--- src/rtl/ddc_cic_decim.sv ---
// rtl/ddc_cic_decim.sv - three-stage CIC decimator (R = 4..64) with pipelined combs and gain-normalised output
module ddc_cic_decim #(
  parameter int INBITWIDTH  = 32,
  parameter int STAGES      = 3,
  parameter int ACCBITWIDTH = INBITWIDTH + 18
) (
  input  logic                         clk,
  input  logic                         rst,
  input  logic signed [INBITWIDTH-1:0] din,
  input  logic                         din_valid,
  input  logic [2:0]                   dec_log2,
  output logic signed [INBITWIDTH-1:0] dout,
  output logic                         dout_valid
);

  localparam int AW = ACCBITWIDTH;

  logic [2:0]                   cfg_q, cfg_d;
  logic [5:0]                   cnt_q, cnt_d;
  logic [5:0]                   last_cnt;
  logic [4:0]                   shamt;
  logic                         capture;
  logic signed [AW-1:0]         x_ext;

  logic signed [AW-1:0]         i1_q, i1_d;
  logic signed [AW-1:0]         i2_q, i2_d;
  logic signed [AW-1:0]         i3_q, i3_d;

  logic signed [AW-1:0]         d_q, d_d;
  logic signed [AW-1:0]         d_prev_q, d_prev_d;
  logic signed [AW-1:0]         c1_q, c1_d;
  logic signed [AW-1:0]         c1_prev_q, c1_prev_d;
  logic signed [AW-1:0]         c2_q, c2_d;
  logic signed [AW-1:0]         c2_prev_q, c2_prev_d;
  logic signed [AW-1:0]         c3_q, c3_d;

  logic                         tok0_q, tok0_d;
  logic                         tok1_q, tok1_d;
  logic                         tok2_q, tok2_d;
  logic                         tok3_q, tok3_d;

  logic signed [INBITWIDTH-1:0] dout_q, dout_d;
  logic                         dout_valid_q, dout_valid_d;

  // Out-of-range ratios collapse to R=4 at load time so the datapath only ever sees 2..6.
  always_comb begin
    cfg_d = dec_log2;
    if (dec_log2 < 3'd2 || dec_log2 == 3'd7) begin
      cfg_d = 3'd2;
    end
  end

  always_comb begin
    last_cnt = ~(6'h3f << cfg_q);
    shamt    = 5'(cfg_q) * 5'(STAGES);
    capture  = din_valid && (cnt_q == last_cnt);
    x_ext    = AW'(din);
  end

  // Integrators and decimation counter advance only on accepted inputs.
  always_comb begin
    i1_d  = i1_q;
    i2_d  = i2_q;
    i3_d  = i3_q;
    cnt_d = cnt_q;
    if (din_valid) begin
      i1_d  = i1_q + x_ext;
      i2_d  = i2_q + i1_q;
      i3_d  = i3_q + i2_q;
      cnt_d = (cnt_q == last_cnt) ? 6'd0 : cnt_q + 6'd1;
    end
  end

  // Each comb stage and its delay element move only when a token sits in the stage feeding it.
  always_comb begin
    d_d          = d_q;
    d_prev_d     = d_prev_q;
    c1_d         = c1_q;
    c1_prev_d    = c1_prev_q;
    c2_d         = c2_q;
    c2_prev_d    = c2_prev_q;
    c3_d         = c3_q;
    dout_d       = dout_q;
    tok0_d       = capture;
    tok1_d       = tok0_q;
    tok2_d       = tok1_q;
    tok3_d       = tok2_q;
    dout_valid_d = tok3_q;

    if (capture) begin
      d_d = i3_q;
    end
    if (tok0_q) begin
      c1_d     = d_q - d_prev_q;
      d_prev_d = d_q;
    end
    if (tok1_q) begin
      c2_d      = c1_q - c1_prev_q;
      c1_prev_d = c1_q;
    end
    if (tok2_q) begin
      c3_d      = c2_q - c2_prev_q;
      c2_prev_d = c2_q;
    end
    if (tok3_q) begin
      dout_d = INBITWIDTH'(c3_q >>> shamt);
    end
  end

  always_ff @(posedge clk) begin
    if (!rst) begin
      cfg_q        <= cfg_d;
      cnt_q        <= '0;
      i1_q         <= '0;
      i2_q         <= '0;
      i3_q         <= '0;
      d_q          <= '0;
      d_prev_q     <= '0;
      c1_q         <= '0;
      c1_prev_q    <= '0;
      c2_q         <= '0;
      c2_prev_q    <= '0;
      c3_q         <= '0;
      tok0_q       <= 1'b0;
      tok1_q       <= 1'b0;
      tok2_q       <= 1'b0;
      tok3_q       <= 1'b0;
      dout_q       <= '0;
      dout_valid_q <= 1'b0;
    end else begin
      cnt_q        <= cnt_d;
      i1_q         <= i1_d;
      i2_q         <= i2_d;
      i3_q         <= i3_d;
      d_q          <= d_d;
      d_prev_q     <= d_prev_d;
      c1_q         <= c1_d;
      c1_prev_q    <= c1_prev_d;
      c2_q         <= c2_d;
      c2_prev_q    <= c2_prev_d;
      c3_q         <= c3_d;
      tok0_q       <= tok0_d;
      tok1_q       <= tok1_d;
      tok2_q       <= tok2_d;
      tok3_q       <= tok3_d;
      dout_q       <= dout_d;
      dout_valid_q <= dout_valid_d;
    end
  end

  assign dout       = dout_q;
  assign dout_valid = dout_valid_q;

endmodule

--- config.mk ---
export PLATFORM = ihp-sg13g2
export DESIGN_NAME = ddc_cic_decim
export DESIGN_NICKNAME = d
export VERILOG_FILES = /design/src/rtl/ddc_cic_decim.sv
export SDC_FILE = /design/constraint.sdc
export NUM_CORES = 2
export LEC_CHECK = 0
export ABC_AREA = 1
export BUFFER_PORTS_ARGS = -buffer_cell sg13g2_buf_2
export CAP_MARGIN = 20
export CORE_MARGIN = 24
export CORE_UTILIZATION = 45
export DETAILED_ROUTE_END_ITERATION = 16
export PLACE_DENSITY = 0.57
export SLEW_MARGIN = 5
export SYNTH_ARGS = -nofsm -noshare
export SYNTH_HDL_FRONTEND = slang
export SYNTH_SLANG_ARGS = --single-unit
--- constraint.sdc ---
create_clock -name clk -period 5.22 [get_ports clk]
set_clock_uncertainty 0.1 [all_clocks]
set_input_delay 1.044 -clock clk [delete_from_list [all_inputs] [get_ports clk]]
set_output_delay 1.044 -clock clk [all_outputs]
set_load 0.05 [all_outputs]
* Word-level counts from Yosys, hierarchy flattened
Index checks and enable logic that the tools add are counted.
W data, S select, Z words.
** Cells by class
- Add/subtract/negate cells :: 7
- $mul :: 1
- $lt $le $gt $ge :: 1
- Eq/ne operators :: 2
- Shift-type cells :: 2
- Muxes and demuxes :: 1
- Bitwise gates (word level) :: 1
- Reduce and logical (&&, ||, !) cells :: 2
** Operator list (number)
- $sub A50 B50 Y50 :: 3
- $add A50 B50 Y50 :: 2
- $add A50 B32 Y50 :: 1
- $sshr A50 B5 Y32 :: 1
- $add A6 B1 Y6 const B :: 1
- $eq A6 B6 Y1 :: 1
- $mux W6 :: 1
- $not A6 Y6 :: 1
- $shl A6 B3 Y6 const A :: 1
- $mul A3 B2 Y5 const B :: 1
- $eq A3 B3 Y1 const B :: 1
- $lt A3 B2 Y1 const B :: 1
- $logic_and A1 B1 Y1 :: 1
- $logic_or A1 B1 Y1 :: 1
** Storage, ports and cells
- Register bits :: 546
- Input bits :: 38
- Output and inout bits :: 33
- Logic and storage cells :: 35

* Logic depth before layout (Yosys ltp)
- Depth after elaboration :: 4
- Gate-level depth with buffers :: 40
- Depth with buffers taken out :: 40

* Worst setup path before layout
OpenSTA, ideal clock, no wires.
- Path type :: input -> register
- Start point :: input din[0]
- End point :: register i1_q[49]
- Library setup time :: 0.120 ns
- Arrival :: 3.201 ns
- Required time :: 5.000 ns
- Slack :: 1.799 ns
- Stages :: 37
- Buffers on the path :: 0
- Cells stage by stage :: nand2_2 o21ai_1 nand2_2 nand3_1 nand3_1 nand2_1 nand2_1 nand2_1 nand2_1 inv_1 nand2_1 nand2_2 nand2_1 nand2_1 nand2_1 nand2b_1 nand3_1 nand2b_1 nand3_1 nand2b_1 nand3_1 nand2_2 nand3_1 nand2_2 nand2_1 nand2_1 nand2_1 nor2b_1 nand2_1 nand3_1 nand2_1 nand2_1 nand2_1 nand3_1 nand2_1 nor2_1 nor2_1
** Between the ends
- Longest elaborated chain between the ends :: 1
** Ends and longest elaborated chain
- start: declaration :: RTL line 9 : input logic signed [INBITWIDTH-1:0] din,
- $add A50 B32 Y50 :: RTL line 67 : i1_d = i1_q + x_ext;
- end signal: assignment :: RTL line 132 : i1_q <= i1_d;
- end: declaration :: RTL line 25 : logic signed [AW-1:0] i1_q, i1_d;
No other way between the ends.
A chain may end at the register's enable or synchronous reset.

* Worst setup path in the final report
Same ends and word-level chain as after synthesis.

==> flow_metrics.py <==
metrics = {
    "timing": {
        "worst_slew_pin_slew_ps": 503,
        "rsz0062_at_grt": "false",
        "fin_crit_sh": 0.694,
        "slew-limit-headroom": 0.799,
        "maxSlewViolCount": 0,
        "setup_tns_ps": 0,
        "min_period_ps": 3620,
        "finalHoldViolCount": 0,
        "fmax_ghz": 0.276,
        "finalSetupViolations": 0,
        "drv_fanout": 1,
    },
    "setup_path": {
        "cp-endpoint": "i1_q[49]",
        "path_class": "input pin to flop",
        "crit_start": "din[0]",
        "reg2reg_slack_ps": 1830,
        "endpoint_kind": "flop",
        "cpMaxStageDelayCell": "o21ai_1",
        "cpMostUsedCell": "nand2_1",
        "start_kind": "input pin",
        "cp.arrival_ps": 3750,
        "rr_startpoint": "i1_q[1]",
        "crit_fanout": 3,
        "cp.required_ps": 5350,
        "cpPeakStageDelay_ps": 180,
        "reg2reg_depth": 30,
        "r2r-end": "i2_q[46]",
    },
    "floorplan": {
        "rows": 103,
        "n_tap_cell": 0,
        "num_io_pins": 71,
        "dieArea_mm2": 0.195,
        "start_util": 0.455,
        "chipHeight_um": 441,
        "fp.dieW_um": 441,
        "core-area_mm2": 0.153,
    },
    "outcome": {
        "failed_checks": "fanout limit",
        "status": "complete, but fails checks",
    },
    "global_route": {
        "grt_pass1_vias": 33700,
        "grt_max_degree": 17,
        "overflow": 0,
        "grt_usage": 0.0827,
        "antenna_found_initial": 0,
        "grt_first_pass_wirelength_um": 202000,
    },
    "clocking": {
        "clkSlewWorstSetupHoldPaths_ps": 30,
        "h-tree-depth": 4,
        "cts_tree": "built",
        "clk_latency_ps": 340,
        "cts_root_buf": "buf_16",
        "clkSinkCount": 546,
        "cts_hold_buf": 0,
        "cts_resized": 0,
        "numCtsBuffers": 86,
        "clock_path_buffers": 3,
        "postCtsSetupRepairBufs": 0,
    },
    "cells_and_area": {
        "fin_nets": 6235,
        "area_growth_pct": 11.0,
        "drive_gt1_frac": 0.0420,
        "layout_commonest_cell": "nand2_1",
        "most-common-layout-cells": "nand2_1, inv_1, nor2_1",
        "fillCellCount": 9372,
        "diodes": 0,
    },
    "pwr": {
        "power.density_mw_per_mm2": 151,
        "p_total_mw": 11.7,
        "leakage_nw": 5030,
        "ir_drop_uv": 4950,
    },
    "logic_synthesis": {
        "seq_area_frac_synth": 0.384,
        "ys_warn_count": 1,
        "synth_top_area_share": 0.384,
        "synth_top_area_cell": "dfrbpq_1",
        "ys_types": 36,
        "netlist_area_mm2": 0.0696,
        "synth_area_leaders": "dfrbpq_1, nand2_1, a21oi_1",
        "syn_avg_cell_area_um2": 12.4,
        "synth_seq_cells": 546,
        "synthCells": 5593,
    },
    "placement": {
        "post-dp-hpwl_um": 102000,
        "io_buffers": 70,
        "gp_congestion": 0.472,
    },
    "detailed_routing": {
        "drt_iter0_drc": 1268,
        "num_vias": 33600,
        "drcViolationCount": 0,
        "detail-route-antenna-nets": 0,
        "drt_wl_total_um": 124000,
        "dr.pass1.iters": 5,
        "wire_per_inst_um": 20.0,
        "vias_per_cell": 5.41,
    },
    "run": {
        "cap_viol_max_count": 0,
    },
    "worst_hold_path": {
        "hold_path_class": "flop to flop",
    },
}
==> power breakdown <==
group	internal, mW	total (mW)	switching [mW]
logic	0.607	1.63	1.03
clock network	2.72	4.07	1.34
registers	5.85	5.96	0.113
total	9.18	11.7	2.48
==> kinds of logic (layout without fill, tap and decap cells) <==
kind of cell / count (synthesis) / in the layout / share of synthesized area
mux: 40 / 40 / 0.0104
simple gates: 2163 / 2163 / 0.242
compound gates: 1422 / 1422 / 0.191
buf+inv: 1110 / 1179 / 0.107
xor+xnor: 311 / 311 / 0.0648
other cells: 1 / 546 / 0.000104
flops: 546 / 546 / 0.384
==> synth_stat cells, drive strengths merged <==
library cell	count
nand2	1036
nor2b	88
a22oi	135
a21o	9
dlygate4sd2	1
a21oi	673
or2	11
and3	7
inv	720
nor4	5
xor2	93
dfrbpq	546
nand3b	4
nand4	2
nand3	92
a221oi	27
tiehi	1
and2	37
nand2b	147
mux2	40
buf	389
nor2	695
nor3	39
o21ai	578
xnor2	218
==> through the flow <==
step	hold WS, ps	util	instance area (um2)	cells	setup slack (ps)
final	189	0.505	77300	6207	1600
after global routing	204	0.505	77300	6207	1190
after CTS	191	0.505	77300	6207	1620
after detailed placement	183	0.476	72800	6109	1190
after global placement	178	0.476	72800	6109	1180
after floorplan	168	-	73600	6138	1800
==> routing by layer <==
| metal | routed length (um) | vias to the layer above | track usage | share of wire |
|---|---|---|---|---|
| Metal5 | 0 | - | 0 | 0 |
| Metal4 | 2410 | 0 | 0.000746 | 0.019 |
| Metal3 | 51700 | 365 | 0.129 | 0.42 |
| Metal2 | 70200 | 14300 | 0.208 | 0.56 |
| Metal1 | - | 18900 | - | - |
==> worst max-delay path: cells and delay by family <==
kind,cells,cell delay (ps)
buffers and inverters,2,100
AO/OA/AOI/OAI,1,180
AND/OR/NAND/NOR,35,2410
==> cell type report <==
| cell class | count | area, um2 | area share |
|---|---|---|---|
| clock buffers | 98 | 4450 | 0.0575 |
| inverters | 720 | 3930 | 0.0508 |
| multi-input cells | 3936 | 35400 | 0.459 |
| flip-flops and latches | 546 | 26700 | 0.346 |
| tie cells | 546 | 3960 | 0.0513 |
| repair buffers | 361 | 2750 | 0.0355 |
==> sequential cells by signal, summed over array words and instances, names as in the netlist, 50 cells and up <==
register	count
c1_prev_q	50
c1_q	50
c2_prev_q	50
c2_q	50
c3_q	50
d_prev_q	50
d_q	50
i1_q	50
i2_q	50
i3_q	50
==> how the worst min path moves through the flow <==
| stage | startpoint | endpoint | slack (ps) | cells after the start |
|---|---|---|---|---|
| 2_1_floorplan | d_q[10] | d_q[10] | 170 | 2 |
| 3_3_place_gp | d_q[31] | d_q[31] | 180 | 2 |
| 3_5_place_dp | d_q[23] | d_q[23] | 180 | 2 |
| 4_1_cts | d_q[23] | d_q[23] | 190 | 2 |
| 5_1_grt | d_q[10] | d_q[10] | 200 | 2 |
| 6_report | d_q[23] | d_q[23] | 190 | 2 |
Note: power is estimated with default switching activity, not from simulation.
